`src/rtl/uart_rx_port_if.sv`:
```
// CPU-side run/done toggle bus for the UART receive device.
// The master raises a request by toggling bus_run; the slave answers by toggling bus_done.
interface uart_rx_port_if;
  logic [15:0] bus_addr;
  logic [1:0]  bus_cmd;
  logic        bus_run;
  logic [15:0] bus_rd_data;
  logic        bus_done;

  modport master (
    output bus_addr, bus_cmd, bus_run,
    input  bus_rd_data, bus_done
  );

  modport slave (
    input  bus_addr, bus_cmd, bus_run,
    output bus_rd_data, bus_done
  );
endinterface

```
`src/rtl/uart_rx_port.sv`:
```
// 8N1 UART receiver feeding a small FIFO, read by the CPU through a data and a status register
// over the run/done toggle bus.
module uart_rx_port #(
  parameter int unsigned CLK_FREQ   = 27000000,
  parameter int unsigned BAUD       = 115200,
  parameter int unsigned FIFO_DEPTH = 8,
  parameter logic [15:0] ADDR_DATA  = 16'h0002,
  parameter logic [15:0] ADDR_STAT  = 16'h0003
) (
  input  logic          sysclk,
  input  logic          reset_n,
  input  logic          uart_rxp,
  uart_rx_port_if.slave bus,
  output logic          rx_irq
);

  localparam int unsigned DIV   = CLK_FREQ / BAUD;
  localparam int unsigned HALF  = DIV / 2;
  localparam int          CNT_W = (DIV > 2) ? $clog2(DIV) : 1;
  localparam int          PTR_W = $clog2(FIFO_DEPTH);

  localparam logic [CNT_W-1:0] DIV_M1  = CNT_W'(DIV - 1);
  localparam logic [CNT_W-1:0] HALF_M1 = CNT_W'(HALF - 1);
  localparam logic [CNT_W-1:0] CNT_ONE = CNT_W'(1);
  localparam logic [PTR_W-1:0] PTR_ONE = PTR_W'(1);
  localparam logic [PTR_W:0]   CNT1    = (PTR_W + 1)'(1);
  localparam logic [PTR_W:0]   DEPTH_C = (PTR_W + 1)'(FIFO_DEPTH);

  localparam logic [1:0] S_IDLE  = 2'd0;
  localparam logic [1:0] S_START = 2'd1;
  localparam logic [1:0] S_DATA  = 2'd2;
  localparam logic [1:0] S_STOP  = 2'd3;

  logic             rx_meta_q, rxs_q, run_meta_q, run_s_q;
  logic [1:0]       state_q, state_d;
  logic [CNT_W-1:0] cnt_q, cnt_d;
  logic [2:0]       idx_q, idx_d;
  logic [7:0]       shift_q, shift_d;
  logic [7:0]       mem_q [FIFO_DEPTH];
  logic [PTR_W-1:0] wr_ptr_q, wr_ptr_d, rd_ptr_q, rd_ptr_d;
  logic [PTR_W:0]   count_q, count_d;
  logic             overrun_q, overrun_d, frame_err_q, frame_err_d;
  logic [15:0]      rd_data_q, rd_data_d;
  logic             done_q, done_d, irq_q, irq_d;

  logic push_evt, fe_evt, push_ok, ovr_evt, pop;
  logic req, is_rd, data_sel, stat_sel, stat_rd, full, nonempty;

  // Receive FSM: one down-counter times both the half-bit start check and full bit periods.
  always_comb begin
    state_d  = state_q;
    cnt_d    = cnt_q;
    idx_d    = idx_q;
    shift_d  = shift_q;
    push_evt = 1'b0;
    fe_evt   = 1'b0;
    case (state_q)
      S_IDLE: begin
        if (!rxs_q) begin
          cnt_d   = HALF_M1;
          state_d = S_START;
        end
      end
      S_START: begin
        if (cnt_q == '0) begin
          if (rxs_q) begin
            state_d = S_IDLE;
          end else begin
            cnt_d   = DIV_M1;
            idx_d   = 3'd0;
            state_d = S_DATA;
          end
        end else begin
          cnt_d = cnt_q - CNT_ONE;
        end
      end
      S_DATA: begin
        if (cnt_q == '0) begin
          shift_d = {rxs_q, shift_q[7:1]};
          cnt_d   = DIV_M1;
          idx_d   = idx_q + 3'd1;
          if (idx_q == 3'd7) state_d = S_STOP;
        end else begin
          cnt_d = cnt_q - CNT_ONE;
        end
      end
      default: begin
        if (cnt_q == '0) begin
          state_d  = S_IDLE;
          push_evt = rxs_q;
          fe_evt   = !rxs_q;
        end else begin
          cnt_d = cnt_q - CNT_ONE;
        end
      end
    endcase
  end

  // Bus decode, FIFO bookkeeping and sticky error flags.
  always_comb begin
    req      = (run_s_q != done_q);
    is_rd    = (bus.bus_cmd == 2'b00) || (bus.bus_cmd == 2'b10);
    data_sel = (bus.bus_addr == ADDR_DATA);
    stat_sel = (bus.bus_addr == ADDR_STAT);
    full     = (count_q == DEPTH_C);
    nonempty = (count_q != '0);
    pop      = req && is_rd && data_sel && nonempty;
    stat_rd  = req && is_rd && stat_sel;
    // A full FIFO still accepts a byte when the head leaves in the same cycle.
    push_ok  = push_evt && (!full || pop);
    ovr_evt  = push_evt && full && !pop;

    done_d    = req ? ~done_q : done_q;
    rd_data_d = rd_data_q;
    if (req && is_rd && data_sel) begin
      rd_data_d = nonempty ? {8'h00, mem_q[rd_ptr_q]} : 16'h0000;
    end else if (stat_rd) begin
      rd_data_d = {12'h000, frame_err_q, overrun_q, full, nonempty};
    end

    overrun_d   = (overrun_q && !stat_rd) || ovr_evt;
    frame_err_d = (frame_err_q && !stat_rd) || fe_evt;
    wr_ptr_d    = push_ok ? wr_ptr_q + PTR_ONE : wr_ptr_q;
    rd_ptr_d    = pop ? rd_ptr_q + PTR_ONE : rd_ptr_q;
    case ({push_ok, pop})
      2'b10:   count_d = count_q + CNT1;
      2'b01:   count_d = count_q - CNT1;
      default: count_d = count_q;
    endcase
    irq_d = (count_d != '0);
  end

  always_ff @(posedge sysclk or negedge reset_n) begin
    if (!reset_n) begin
      rx_meta_q   <= 1'b1;
      rxs_q       <= 1'b1;
      run_meta_q  <= 1'b0;
      run_s_q     <= 1'b0;
      state_q     <= S_IDLE;
      cnt_q       <= '0;
      idx_q       <= 3'd0;
      wr_ptr_q    <= '0;
      rd_ptr_q    <= '0;
      count_q     <= '0;
      overrun_q   <= 1'b0;
      frame_err_q <= 1'b0;
      rd_data_q   <= 16'h0000;
      done_q      <= 1'b0;
      irq_q       <= 1'b0;
    end else begin
      rx_meta_q   <= uart_rxp;
      rxs_q       <= rx_meta_q;
      run_meta_q  <= bus.bus_run;
      run_s_q     <= run_meta_q;
      state_q     <= state_d;
      cnt_q       <= cnt_d;
      idx_q       <= idx_d;
      wr_ptr_q    <= wr_ptr_d;
      rd_ptr_q    <= rd_ptr_d;
      count_q     <= count_d;
      overrun_q   <= overrun_d;
      frame_err_q <= frame_err_d;
      rd_data_q   <= rd_data_d;
      done_q      <= done_d;
      irq_q       <= irq_d;
    end
  end

  always_ff @(posedge sysclk) begin
    shift_q <= shift_d;
    if (push_ok) mem_q[wr_ptr_q] <= shift_q;
  end

  assign bus.bus_rd_data = rd_data_q;
  assign bus.bus_done    = done_q;
  assign rx_irq          = irq_q;

endmodule
```
`src/flat_wrapper.sv`:
```
// flat-port wrapper written by rule: the top's interface ports become plain ports
module uart_rx_port_flat 
#(
  parameter int unsigned CLK_FREQ   = 27000000,
  parameter int unsigned BAUD       = 115200,
  parameter int unsigned FIFO_DEPTH = 8,
  parameter logic [15:0] ADDR_DATA  = 16'h0002,
  parameter logic [15:0] ADDR_STAT  = 16'h0003
)
  (sysclk, reset_n, uart_rxp, rx_irq, bus_bus_addr, bus_bus_cmd, bus_bus_run, bus_bus_rd_data, bus_bus_done);
  uart_rx_port_if bus_i ();
  input  logic sysclk;
  input  logic reset_n;
  input  logic uart_rxp;
  output logic rx_irq;
  input wire logic [$bits(bus_i.bus_addr)-1:0] bus_bus_addr;
  input wire logic [$bits(bus_i.bus_cmd)-1:0] bus_bus_cmd;
  input wire logic [$bits(bus_i.bus_run)-1:0] bus_bus_run;
  output wire logic [$bits(bus_i.bus_rd_data)-1:0] bus_bus_rd_data;
  output wire logic [$bits(bus_i.bus_done)-1:0] bus_bus_done;
  assign bus_i.bus_addr = bus_bus_addr;
  assign bus_i.bus_cmd = bus_bus_cmd;
  assign bus_i.bus_run = bus_bus_run;
  assign bus_bus_rd_data = bus_i.bus_rd_data;
  assign bus_bus_done = bus_i.bus_done;
  uart_rx_port #(.CLK_FREQ(CLK_FREQ), .BAUD(BAUD), .FIFO_DEPTH(FIFO_DEPTH), .ADDR_DATA(ADDR_DATA), .ADDR_STAT(ADDR_STAT)) u_core (.sysclk(sysclk), .reset_n(reset_n), .uart_rxp(uart_rxp), .bus(bus_i), .rx_irq(rx_irq));
endmodule
```
`config.mk`:
```
export PLATFORM = asap7
export DESIGN_NAME = uart_rx_port_flat
export DESIGN_NICKNAME = d
export VERILOG_FILES = /design/src/rtl/uart_rx_port_if.sv /design/src/rtl/uart_rx_port.sv /design/src/flat_wrapper.sv
export SDC_FILE = /design/constraint.sdc
export NUM_CORES = 1
export LEC_CHECK = 0
export ABC_AREA = 1
export BUFFER_PORTS_ARGS = -buffer_cell BUFx2_ASAP7_75t_R
export CORE_MARGIN = 1.2
export CORE_UTILIZATION = 27
export CORNER = BC
export CTS_BUF_LIST = BUFx4_ASAP7_75t_R
export DETAILED_ROUTE_END_ITERATION = 10
export PLACE_DENSITY = 0.47
export SLEW_MARGIN = 10
export SYNTH_ARGS = -nofsm -noshare
export SYNTH_HDL_FRONTEND = slang
export SYNTH_SLANG_ARGS = --single-unit
export TNS_END_PERCENT = 50
```
`constraint.sdc`:
```
# times in ps, capacitances in fF
create_clock -name sysclk -period 530 [get_ports sysclk]
set_input_delay 106 -clock sysclk [delete_from_list [all_inputs] [get_ports sysclk]]
set_output_delay 106 -clock sysclk [all_outputs]
set_load 10 [all_outputs]
```
# After elaboration in Yosys (flattened, before gate mapping)
# Memory sizes are Yosys's and may differ from the RTL's.
# Index checks and enable logic that the tools add are counted.
totals:
  memories: 1
  in_bits: 22
  reg_bits: 55
  word_cells: 98
  mem_bits_rw: 64
op_classes:
  eq_ne: 17
  muxes: 27
  n_bitwise: 1
  n_reduce_logical: 30
  n_addsub: 6
memory_table:
  columns: ["name", "depth", "width", "read_ports", "rd_clocked_by_memory_dff", "write_ports", "line_no", "text"]
  rows:
  - ["u_core.mem_q", 8, 8, 1, 0, 1, "uart_rx_port.sv:39", "logic [7:0] mem_q [FIFO_DEPTH];"]
ops:
  columns: ["cell", "n"]
  rows:
  - ["$mux W8", 6]
  - ["$eq A16 B2 Y1 const B", 2]
  - ["$mux W16", 2]
  - ["$pmux W8 S3", 1]
  - ["$mux W2", 6]
  - ["$add A3 B1 Y3 const B", 3]
  - ["$logic_and A1 B1 Y1", 9]
  - ["$mux W3", 3]
  - ["$logic_not A8 Y1", 1]
  - ["$pmux W4 S2", 1]
  - ["$reduce_bool A4 Y1", 2]
  - ["$sub A8 B1 Y8 const B", 1]
  - ["$eq A2 B2 Y1 const B", 3]
  - ["$mux W1", 6]
  - ["$ne A2 B1 Y1 const B", 3]
  - ["$pmux W2 S3", 1]
  - ["$pmux W3 S2", 1]
  - ["$reduce_bool A2 Y1", 3]
  - ["$reduce_and A5 Y1", 1]
  - ["$add A4 B1 Y4 const B", 1]
  - ["$eq A2 B1 Y1 const B", 2]
  - ["$eq A4 B4 Y1 const B", 1]
  - ["$logic_not A1 Y1", 4]
  - ["$logic_not A2 Y1", 2]
  - ["12 further kinds", 16]

# Logic depth before layout (Yosys ltp)
# Gate-level depths: netlist of the first run.
depth:
  depth_word: 10
  depth_mapped: 13
  mapped_depth_nobuf: 12

# Least setup slack after synthesis of the first run
# OpenSTA, ideal clock, no wires.
synth_path:
  path_type: "input port to flip-flop"
  start: "input bus_bus_addr[0]"
  end: "register u_core.irq_q, in the netlist u_core.rx_irq"
  slack_ps: 220.3
  arrival_ps: 294.3
  cell_stages: 12
  setup_time_ps: 15.4
  path_cell_list: "INVx1 -> NAND2x1 -> NOR2x1 -> NAND2x1 -> NOR2x1 -> AND3x1 -> FAx1 -> XOR2x2 -> XOR2x2 -> NOR2x1 -> NOR2x1 -> NAND3x1"
synth_between:
  elab_chain_cells: 8
synth_lines:
  columns: ["element", "line_no", "text"]
  rows:
  - ["start, declared", "flat_wrapper.sv:16", "input wire logic [$bits(bus_i.bus_addr)-1:0] bus_bus_addr;"]
  - ["$eq A16 B2 Y1 (*)", "uart_rx_port.sv:103", "data_sel = (bus.bus_addr == ADDR_DATA);"]
  - ["$logic_and A1 B1 Y1 (*) (2 in a row)", "uart_rx_port.sv:107", "pop = req && is_rd && data_sel && nonempty;"]
  - ["$logic_or A1 B1 Y1", "uart_rx_port.sv:110", "push_ok = push_evt && (!full || pop);"]
  - ["$logic_and A1 B1 Y1", "uart_rx_port.sv:110", null]
  - ["$eq A2 B1 Y1 or $eq A2 B2 Y1 (tied branches)", "uart_rx_port.sv:125", "case ({push_ok, pop})"]
  - ["$pmux W4 S2 (*)", "uart_rx_port.sv:125", null]
  - ["$reduce_bool A4 Y1 (*)", "uart_rx_port.sv:130", "irq_d = (count_d != '0);"]
  - ["named net u_core.irq_d", "uart_rx_port.sv:44", "logic done_q, done_d, irq_q, irq_d;"]
  - ["end signal, assigned", "uart_rx_port.sv:165", "irq_q <= irq_d;"]
  - ["end, declared", "uart_rx_port.sv:44", null]
# Mark *: on every way through the listed nets, which the timed path passes. The rest lies on a longest branch.
# A chain may end at the register's enable or synchronous reset.

# Worst setup path in the final report of the first run
layout_path:
  start: "register u_core.cnt_q[0]"
  end: "register u_core.irq_q, in the netlist u_core.rx_irq"
layout_between:
  elab_chain_cells: 7
layout_lines:
  columns: ["element", "line_no", "text"]
  rows:
  - ["start, declared", "uart_rx_port.sv:36", "logic [CNT_W-1:0] cnt_q, cnt_d;"]
  - ["start signal, assigned", "uart_rx_port.sv:156", "cnt_q <= cnt_d;"]
  - ["$logic_not A8 Y1 (*)", "uart_rx_port.sv:88", "if (cnt_q == '0) begin"]
  - ["$mux W1 (*)", "uart_rx_port.sv:88", null]
  - ["$mux W1 (*)", "uart_rx_port.sv:57", "case (state_q)"]
  - ["$logic_and A1 B1 Y1 (*)", "uart_rx_port.sv:110", null]
  - ["$eq A2 B1 Y1 or $eq A2 B2 Y1 (tied branches)", "uart_rx_port.sv:125", null]
  - ["$pmux W4 S2 (*)", "uart_rx_port.sv:125", null]
  - ["$reduce_bool A4 Y1 (*)", "uart_rx_port.sv:130", null]
  - ["named net u_core.irq_d", "uart_rx_port.sv:44", null]
# Marks and branches as above.

==> impl_metrics.tcl, run 1 <==
set metrics [dict create \
    outcome "completed" \
    n_antenna_cell 0 \
    clock_skew_ps 5.389 \
    p_seq_frac 0.581 \
    clkLatencyLatePin_ps 53 \
    start_util 0.2752 \
    syn_inst 611 \
    reg2reg_slack_ps 243 \
    m2_length_um 714 \
    reg2reg_to "u_core.rx_irq" \
    power_switching_mw 0.1430 \
    drv_slew 0 \
    worst_ep_required_time_ps 571 \
    portBuffers 30 \
    swShare 0.2935 \
    gp_congestion 0.5271 \
    ios 40 \
    postCtsResizedCells 0 \
    hold_end "u_core.rxs_q" \
    start_kind "flip-flop" \
    wl_mm 1.554 \
    power.share.clock 0.377 \
    cp.arrival_ps 329 \
    drt-wirelength-per-cell_um 1.952 \
    layout-drive-gt1-share 0.2284 \
    die_h_um 19.68 \
    drtPass1Iterations 3 \
    hold_path.startpoint "u_core.rx_meta_q" \
    wl_m3_um 734 \
    cellPowerDensity_nw_per_um2 5509 \
    synthFlopType "DFFHQNx1" \
    routed-via-count 5064 \
    core_area_sq_um 293.0 \
    overflow 0 \
    detail_route.vias_per_cell 6.362 \
    p_int_mw 0.3440 \
    maxCapViolCount 0 \
    hold_violations 0 \
    power_frac_comb 0.042 \
    clk_path_buf_depth 2 \
    grt_pass1_vias 4719 \
    grt_pass1_wl_mm 2.466 \
    fin_area_sq_um 88.41 \
    grt_max_degree 40 \
    synth_top_area_share 0.2604 \
    cts_tree "built" \
    min_period_ps 287.5 \
    fin_setup_tns_ps 0 \
    dieWidth_um 19.68 \
    postCtsHoldBufs 0 \
    ys.warnings.count 1 \
    cts_root_buf "BUFx4" \
    grt_usage 0.04995 \
    syn_to_final_growth_pct 9.657 \
    post_dp_cell_area_sq_um 85.88 \
    worstHoldPathCells 1 \
    highest_layer "M5" \
    fin_nets 688 \
    drtIter0Drc 96 \
    std_cell_rows 63 \
    clk_pin_slew_worst_paths_ps 27 \
    fmax_mhz 3479 \
    rsz0062_at_grt "false" \
    async_reset_ff_frac 0.3514 \
    synth_top_cells_by_area "DFFHQNx1 26%, DFFASRHQNx1 18%, AO21x1 13%, OA21x2 7.6%, NAND2x1 7.4%" \
    ys_seq_area_frac 0.4438 \
    tightest_slew_ps 130.8 \
    synth_top_cell_by_area "DFFHQNx1" \
    antenna_left 0 \
    period_share 0.5424 \
    synth.avg_cell_area_sq_um 0.1320 \
    ir_drop_v 0.001701 \
    synth-seq-cells 111 \
    cts_setup_buffers 0 \
    worst-path-max-fanout 5 \
    m4_length_um 80 \
    drc 0 \
    ys_types 36 \
    r2r_cells 12 \
    synth_area_sq_um 80.63 \
    slew_headroom 0.5911 \
    setup_violations 0 \
    path_class "reg2reg" \
    crit_path_end_kind "flip-flop" \
    dp_hpwl_mm 1.052 \
    leakagePower_nw 54.89 \
    numCtsBuffers 9 \
    rr_startpoint "u_core.cnt_q[0]" \
    die_area_sq_um 387.3 \
    hold_path.class "reg2reg" \
    htreeDepth 3 \
    clkSinkCount 111 \
]
## routing by layer
layer	vias up	GRT usage
M5	0	0.01037
M1	2031	-
M2	2855	0.1227
M6	0	0
M4	21	0.01206
M7	-	0
M3	157	0.09788
## synthesized netlist by cell type (2+ instances only)
cell type	count
AO32x1	3
DFFASRHQNx1	39
NAND2x1	68
INVx2	2
NAND2x2	8
INVx1	70
AOI22x1	3
NOR2x1	55
AOI21x1	6
OR3x1	2
BUFx4f	2
DFFHQNx1	72
XOR2x2	12
INVx3	2
BUFx2	23
NAND3x1	5
OR4x1	6
OR2x2	3
BUFx3	8
OA22x2	2
AND2x2	9
AO21x1	117
OA21x2	60
NOR2x2	3
OAI21x1	12
AND3x1	8
NOR3x1	2
## worst max-delay path: stages, from the launching register on
cell         delay (ps)
DFFASRHQNx1          59
NAND2x2              20
NOR2x2               18
NAND2x1              18
NOR2x1               16
NAND3x1              20
AND3x1               25
FAx1                 16
XOR2x2               28
XOR2x2               19
NOR2x1                8
NOR2x1               11
NAND3x1              15
## metrics by stage
stage | hold slack (ps) | total power [mW] | util | cells | setup WS [ps]
3_5_place_dp | 31.35 | 0.3143 | 0.2931 | 780 | 193.4
2_1_floorplan | 30.83 | 0.3084 | - | 656 | 220.3
5_1_grt | 28.54 | 0.5014 | 0.3017 | 796 | 230.2
6_report | 26.76 | 0.4870 | 0.3017 | 796 | 242.5
4_1_cts | 26.88 | 0.4913 | 0.3017 | 796 | 242.5
3_3_place_gp | 31.21 | 0.3143 | 0.2931 | 780 | 193.5
## logic make-up (layout without fill, tap and decap cells)
logic type | after synthesis | in the layout | share of synthesized area
AO/OA/AOI/OAI | 204 | 204 | 0.2441
XOR/XNOR | 13 | 13 | 0.02586
adder cells (fa/ha/maj) | 1 | 1 | 0.002532
buffers and inverters | 108 | 122 | 0.07541
flip-flops | 111 | 111 | 0.4438
other | 2 | 47 | 0.001085
AND/OR/NAND/NOR | 172 | 172 | 0.2072
## power by group through the flow
stage | clock network (mW) | registers, mW | logic [mW]
2_1_floorplan | 0 | 0.294 | 0.0145
6_report | 0.184 | 0.283 | 0.0204
5_1_grt | 0.197 | 0.283 | 0.0215
3_3_place_gp | 0 | 0.294 | 0.0202
3_5_place_dp | 0 | 0.294 | 0.0203
4_1_cts | 0.188 | 0.283 | 0.0203
## final cells by class
| cell class | instances | area [sq um] |
|---|---|---|
| fill | 1365 | 204.6 |
| multi-input combinational | 390 | 38.68 |
| sequential | 111 | 35.78 |
| tap | 126 | 3.674 |
| inverter | 74 | 3.324 |
| timing repair buffer | 32 | 2.362 |
| tie | 47 | 2.056 |
| clock inverter | 7 | 1.618 |
| clock buffer | 9 | 0.9185 |
## worst max-delay path by stage
stage / start / end / slack (ps) / cells past startpoint
after CTS: u_core.cnt_q[0] / u_core.rx_irq / 242 / 12
after detailed placement: bus_bus_addr[0] / u_core.rx_irq / 193 / 13
after global placement: bus_bus_addr[0] / u_core.rx_irq / 194 / 13
after global routing: u_core.cnt_q[0] / u_core.rx_irq / 230 / 12
final: u_core.cnt_q[0] / u_core.rx_irq / 243 / 12
after floorplan: bus_bus_addr[0] / u_core.rx_irq / 220 / 12
## flip-flops by register name, indices dropped and copies added (netlist names)
| name | cells |
|---|---|
| u_core.mem_q | 64 |
| u_core.bus.bus_rd_data | 8 |
| u_core.cnt_q | 8 |
| u_core.shift_q | 8 |
| u_core.count_q | 4 |
| u_core.idx_q | 3 |
| u_core.rd_ptr_q | 3 |
| u_core.wr_ptr_q | 3 |
| u_core.state_q | 2 |
| u_core.bus.bus_done | 1 |
| u_core.frame_err_q | 1 |
| u_core.overrun_q | 1 |
| u_core.run_meta_q | 1 |
| u_core.run_s_q | 1 |
| u_core.rx_irq | 1 |
| u_core.rx_meta_q | 1 |
| u_core.rxs_q | 1 |
## cell usage in the layout (no fill, tap or decap), types with 2 or more instances in the layout
cell type / n
AOI22x1: 3
AND3x1: 8
NAND2x1: 68
DFFHQNx1: 72
OA21x2: 60
TIELOx1: 8
OAI21x1: 12
INVx1: 70
BUFx3: 2
INVx2: 2
CKINVDCx8: 3
INVx3: 4
OR4x1: 6
NOR2x2: 3
BUFx4: 9
NOR3x1: 2
OA22x2: 2
DFFASRHQNx1: 39
NAND3x1: 5
OR2x2: 3
AOI21x1: 6
AO32x1: 3
TIEHIx1: 39
AND2x2: 9
BUFx2: 30
NAND2x2: 8
OR3x1: 2
XOR2x2: 12
NOR2x1: 55
AO21x1: 117
Power figures use the tool's default switching activity.
==> inputs of run 2 (changes only) <==
- ABC_AREA: 1 -> 0
- clock period: 530 -> 300 ps (I/O delays scaled with it)
==> run 2 against run 1 <==
  * Clock-buffer cell count unchanged
  * Wire length grew 8.8%
  * Critical endpoint unchanged
  * Sequential cell count unchanged
  * Cell count increased by 0.63%
  * Cell area rose by 2.2%
  * Register-to-register slack lost 220 ps
  * Utilization fell by 0.21 points
  * Synthesized cell count up 0.16%
==> impl_metrics.tcl, run 2 <==
set metrics [dict create \
    cp_slowest_stage_delay_ps 48 \
    cts_setup_buffers 0 \
    synth_top_cell_by_area "DFFHQNx1" \
    clkSinkCount 111 \
    p_int_mw 0.5929 \
    htreeDepth 3 \
    slowest_stage "DFFASRHQNx1" \
    crit_path_end_kind "flip-flop" \
    postCtsResizedCells 0 \
    yosysMostFrequentCell "DFFHQNx1" \
    outcome "completed" \
    grt_pass1_vias 5206 \
    n_antenna_cell 0 \
    worst-path-max-fanout 5 \
    leakagePower_nw 58.04 \
    detail_route.vias_per_cell 6.757 \
    ys.warnings.count 1 \
    crit_buf_inv 1 \
    die_area_sq_um 395.4 \
    ios 40 \
    wl_mm 1.690 \
    largest_reg_flops 64 \
    clk_pin_slew_worst_paths_ps 26 \
    gp_congestion 0.5283 \
    m2_length_um 737 \
    core_area_sq_um 301.4 \
    hold_path.class "in2reg" \
    syn_to_final_growth_pct 9.414 \
    final_cell_mix "72 x DFFHQNx1, 71 x AND3x1, 70 x INVx1" \
    clkLatencyLatePin_ps 52 \
    crit_family "simple AND/OR/NAND/NOR gates" \
    cellPowerDensity_nw_per_um2 9160 \
    hold_violations 0 \
    worst_slack_ps 20.01 \
    drtIter0Drc 104 \
    clock_skew_ps 4.937 \
    overflow 0 \
    wl_m3_um 837 \
    min_period_ps 280.0 \
    power.total_mw 0.8274 \
    worst_ep_required_time_ps 348 \
    maxCapViolCount 0 \
    fin_area_sq_um 90.32 \
    clk_path_buf_depth 2 \
    period_share 0.9333 \
    async_reset_ff_frac 0.3514 \
    final_common_cell "DFFHQNx1" \
    portBuffers 30 \
    drt-wirelength-per-cell_um 2.110 \
    tightest_slew_ps 127.0 \
    ys_types 36 \
    swShare 0.2834 \
    std_cell_rows 64 \
    fillers 1365 \
    synthFlopType "DFFHQNx1" \
    dp_hpwl_mm 1.220 \
    dieWidth_um 19.89 \
    ys_seq_area_frac 0.4334 \
    start_kind "flip-flop" \
    regMostFlops "u_core.mem_q" \
    grt_usage 0.05321 \
    rsz0062_at_grt "false" \
    setup_violations 0 \
    fin_setup_tns_ps 0 \
    layout-drive-gt1-share 0.2377 \
    ir_drop_v 0.002908 \
    fin_nets 691 \
    routed-via-count 5412 \
    syn_inst 612 \
    grt_max_degree 65 \
    pre_cts_slack_ps 8.332 \
    grt_pass1_wl_mm 2.674 \
    synth_top_area_share 0.2543 \
    fmax_mhz 3572 \
    drc 0 \
    antenna_left 0 \
    drtPass1Iterations 3 \
    die_h_um 19.89 \
    m4_length_um 57 \
    synth-seq-cells 111 \
    cts_root_buf "BUFx4" \
    power.share.clock 0.365 \
    ys_top_cells_by_count "72 x DFFHQNx1, 71 x AND3x1, 70 x INVx1" \
    highest_layer "M5" \
    cts_tree "built" \
    power_frac_comb 0.038 \
    synth.avg_cell_area_sq_um 0.1349 \
    numCtsBuffers 9 \
    drv_slew 0 \
    path_class "reg2reg" \
    slew_headroom 0.6033 \
    start_util 0.2739 \
    cp_cell_sequence "AND4x1, AND2x2, AND3x1, NOR3x1, FAx1, INVx1, OR3x1, OA31x2, XNOR2x1, OR4x1" \
    cp.arrival_ps 328 \
    post_dp_cell_area_sq_um 88.21 \
    p_seq_frac 0.597 \
    power_switching_mw 0.2345 \
    synth_top_cells_by_area "DFFHQNx1 25%, DFFASRHQNx1 18%, AOI21x1 9.7%, AND3x1 7.5%, OA211x2 5.2%" \
    synth_area_sq_um 82.55 \
]
## run 2: cell types whose count changed after synthesis, sizes merged, moves of 9 or more
cell	before	now
OA21	60	17
BUF	34	46
XNOR2	1	10
OR3	3	25
NAND2	76	56
AO21	117	23
OA211	0	37
AND3	8	71
NOR2	58	10
AOI21	6	69
XOR2	12	2
AND2	9	18
## run 2: stage by stage
stage          hold slack, ps  cells  utilization
2_1_floorplan           30.83    657            -
3_3_place_gp            31.33    784       0.2927
5_1_grt                0.1249    801       0.2997
4_1_cts                 2.522    800       0.2994
6_report                3.622    801       0.2997
3_5_place_dp            31.26    784       0.2927
## run 2: kinds of logic after synthesis
logic type	share of synthesized area
DFF	0.4334
other	0.001060
AOI/OAI and AO/OA	0.2172
xor gates and xnor gates	0.02367
buffers and inverters	0.08213
adders and majority gates	0.002473
and+or+nand+nor	0.2400
## run 2: metal layers
metal,vias to the layer above,GRT usage
M4,37,0.007861
M6,0,0
M2,3050,0.1256
M1,2133,-
M3,192,0.1088
M5,0,0.01556
M7,-,0
## run 2: what timing repair did
action / 4_1_cts / 5_1_grt
hold buffers: 0 / 1
endpoints found under the hold margin: 0 / 1
endpoints found under the setup margin: 0 / 0
## run 2: power by group through the flow
stage / combinational [mW] / sequential, mW / clock [mW]
4_1_cts: 0.0307 / 0.494 / 0.311
2_1_floorplan: 0.0201 / 0.514 / 0
5_1_grt: 0.0328 / 0.494 / 0.325
3_5_place_dp: 0.0307 / 0.514 / 0
6_report: 0.0311 / 0.494 / 0.302
3_3_place_gp: 0.0304 / 0.514 / 0
## run 2: worst paths after layout
check                                 start  slack (ps)  depth (start not counted)                   endpoint
setup / recovery            u_core.cnt_q[3]          20                         10              u_core.rx_irq
hold / removal                     uart_rxp           4                          1           u_core.rx_meta_q
setup reg to reg            u_core.cnt_q[3]          20                         10              u_core.rx_irq
hold reg to reg            u_core.rx_meta_q          31                          1               u_core.rxs_q
max in group asynchronous           reset_n         223                          2  u_core.bus.bus_rd_data[6]
min in group asynchronous           reset_n          19                          1           u_core.overrun_q
## run 2: layout make-up
type	instances	area, sq um	area share
Timing Repair Buffer	46	3.747	0.04149
Inverter	70	3.062	0.03390
Clock buffer	9	0.9185	0.01017
Multi-Input combinational cell	383	39.91	0.4418
Tap cell	128	3.732	0.04132
Sequential cell	111	35.78	0.3961
Clock inverter	7	1.123	0.01243
Tie cell	47	2.056	0.02276
## run 2: worst register-to-register path, stage delays in order (launching register included)
cell and delay, ps:
DFFASRHQNx1 48, AND4x1 38, AND2x2 28, AND3x1 30, NOR3x1 17, FAx1 25, INVx1 9, OR3x1 19
OA31x2 21, XNOR2x1 17, OR4x1 24
==> inputs of run 3 (changes only) <==
- CORE_UTILIZATION: 27 -> 60
- PLACE_DENSITY: 0.47 -> 0.84
- TNS_END_PERCENT: 50 -> default
==> run 3 against run 2 <==
  * Register-to-register slack better by 4 ps
  * Via count rose by 3.1%
  * Sequential cell count is the same
  * Global-route usage is 4.0 points higher
  * Critical path depth is the same
  * Clock power down 9.9%
  * Wire length shrank 12%
  * Largest power group unchanged
==> impl_metrics.tcl, run 3 (same netlist as run 2, synthesis figures left out) <==
set metrics [dict create \
    outcome "completed" \
    drc 0 \
    fin_setup_tns_ps 0 \
    drv_slew 0 \
    die_h_um 14.13 \
    power_switching_mw 0.2118 \
    power.total_mw 0.7961 \
    drt-wirelength-per-cell_um 1.958 \
    grt_pass1_vias 5214 \
    fin_nets 691 \
    power_frac_comb 0.039 \
    multi_input_area_sq_um 39.91 \
    hold_end "u_core.run_meta_q" \
    drtIter0Drc 207 \
    hold_path.class "in2reg" \
    fin_area_sq_um 88.37 \
    grt_pass1_wl_mm 2.412 \
    slew_headroom 0.6253 \
    clk_pin_slew_worst_paths_ps 24 \
    path_class "reg2reg" \
    reg2reg_to "u_core.rx_irq" \
    htreeDepth 3 \
    syn_to_final_growth_pct 7.047 \
    grt_usage 0.09331 \
    worstHoldPathCells 1 \
    hold_violations 0 \
    fmax_mhz 3623 \
    std_cell_rows 42 \
    clk_path_buf_depth 2 \
    r2r_cells 10 \
    wl_mm 1.482 \
    p_int_mw 0.5843 \
    rsz0062_at_grt "false" \
    maxCapViolCount 0 \
    final_common_cell "DFFHQNx1" \
    hold_path.startpoint "bus_bus_run" \
    p_seq_frac 0.620 \
    crit_family "simple AND/OR/NAND/NOR gates" \
    numCtsBuffers 9 \
    cp.arrival_ps 326 \
    postCtsResizedCells 0 \
    clkLatencyLatePin_ps 52 \
    cp_cell_sequence "AND4x1, AND2x2, AND3x1, NOR3x1, FAx1, INVx1, OR3x1, OA31x2, XNOR2x1, OR4x1" \
    dieWidth_um 14.13 \
    detail_route.vias_per_cell 7.371 \
    whs_ps 5.431 \
    regMostFlops "u_core.mem_q" \
    die_area_sq_um 199.6 \
    overflow 0 \
    regArea_sq_um 35.78 \
    gp_congestion 0.5808 \
    pre_cts_slack_ps 11.01 \
    power.share.clock 0.341 \
    ios 40 \
    post_dp_cell_area_sq_um 86.96 \
    setup_violations 0 \
    layout-drive-gt1-share 0.2363 \
    n_antenna_cell 0 \
    largest_reg_flops 64 \
    worst_slack_ps 24.01 \
    cts_tree "built" \
    cts_setup_buffers 0 \
    cellPowerDensity_nw_per_um2 9009 \
    period_share 0.9200 \
    postCtsHoldBufs 0 \
    start_util 0.6241 \
    core_area_sq_um 132.3 \
    fillers 660 \
    antenna_left 0 \
    cts_root_buf "BUFx4" \
    tightest_slew_ps 119.9 \
    rr_startpoint "u_core.cnt_q[3]" \
    dp_hpwl_mm 1.079 \
    worst_ep_required_time_ps 350 \
    worst-path-max-fanout 5 \
    final_cell_mix "72 x DFFHQNx1, 71 x INVx1, 71 x AND3x1" \
    start_kind "flip-flop" \
    slowest_stage "DFFASRHQNx1" \
    min_period_ps 276.0 \
    routed-via-count 5580 \
    cp_slowest_stage_delay_ps 47 \
    crit_path_end_kind "flip-flop" \
    crit_buf_inv 1 \
    drtPass1Iterations 4 \
    clock_skew_ps 4.422 \
    reg2reg_slack_ps 24 \
    ir_drop_v 0.003613 \
    swShare 0.2661 \
    portBuffers 30 \
    leakagePower_nw 57.78 \
    clkSinkCount 111 \
    grt_max_degree 65 \
]
run 3: worst max-delay path by stage:
stage	end	slack [ps]	cells past startpoint	start
after CTS	u_core.rx_irq	26	10	u_core.cnt_q[0]
final	u_core.rx_irq	24	10	u_core.cnt_q[3]
after floorplan	u_core.rx_irq	28	10	u_core.cnt_q[1]
after global placement	u_core.rx_irq	12	11	bus_bus_addr[11]
after detailed placement	u_core.rx_irq	11	11	bus_bus_addr[11]
after global routing	u_core.rx_irq	14	10	u_core.cnt_q[0]
run 3: power groups by stage:
stage	clock network, mW	registers [mW]	logic, mW
final	0.272	0.494	0.0307
after global routing	0.289	0.494	0.0321
after floorplan	0	0.514	0.0201
after global placement	0	0.514	0.0299
after detailed placement	0	0.514	0.0302
after CTS	0.272	0.494	0.0303
run 3: layout make-up:
class | instances | share of cell area
Sequential cell | 111 | 0.4049
Clock inverter | 7 | 0.005610
Multi-Input combinational cell | 383 | 0.4516
Tap cell | 84 | 0.02772
Timing Repair Buffer | 46 | 0.04191
Tie cell | 47 | 0.02326
Clock buffer | 9 | 0.01039
Inverter | 70 | 0.03465
run 3: per-stage QoR:
step | util | instances
floorplan | - | 657
global placement | 0.6574 | 741
detailed placement | 0.6574 | 741
CTS | 0.6681 | 757
global route | 0.6681 | 757
finish | 0.6681 | 757
run 3: per-layer routing:
layer / global-route usage / routed length (um)
M2: 0.2195 / 563
M3: 0.1904 / 739
M4: 0.01975 / 154
M5: 0.02464 / 25
M6: 0 / 0
M7: 0 / 0
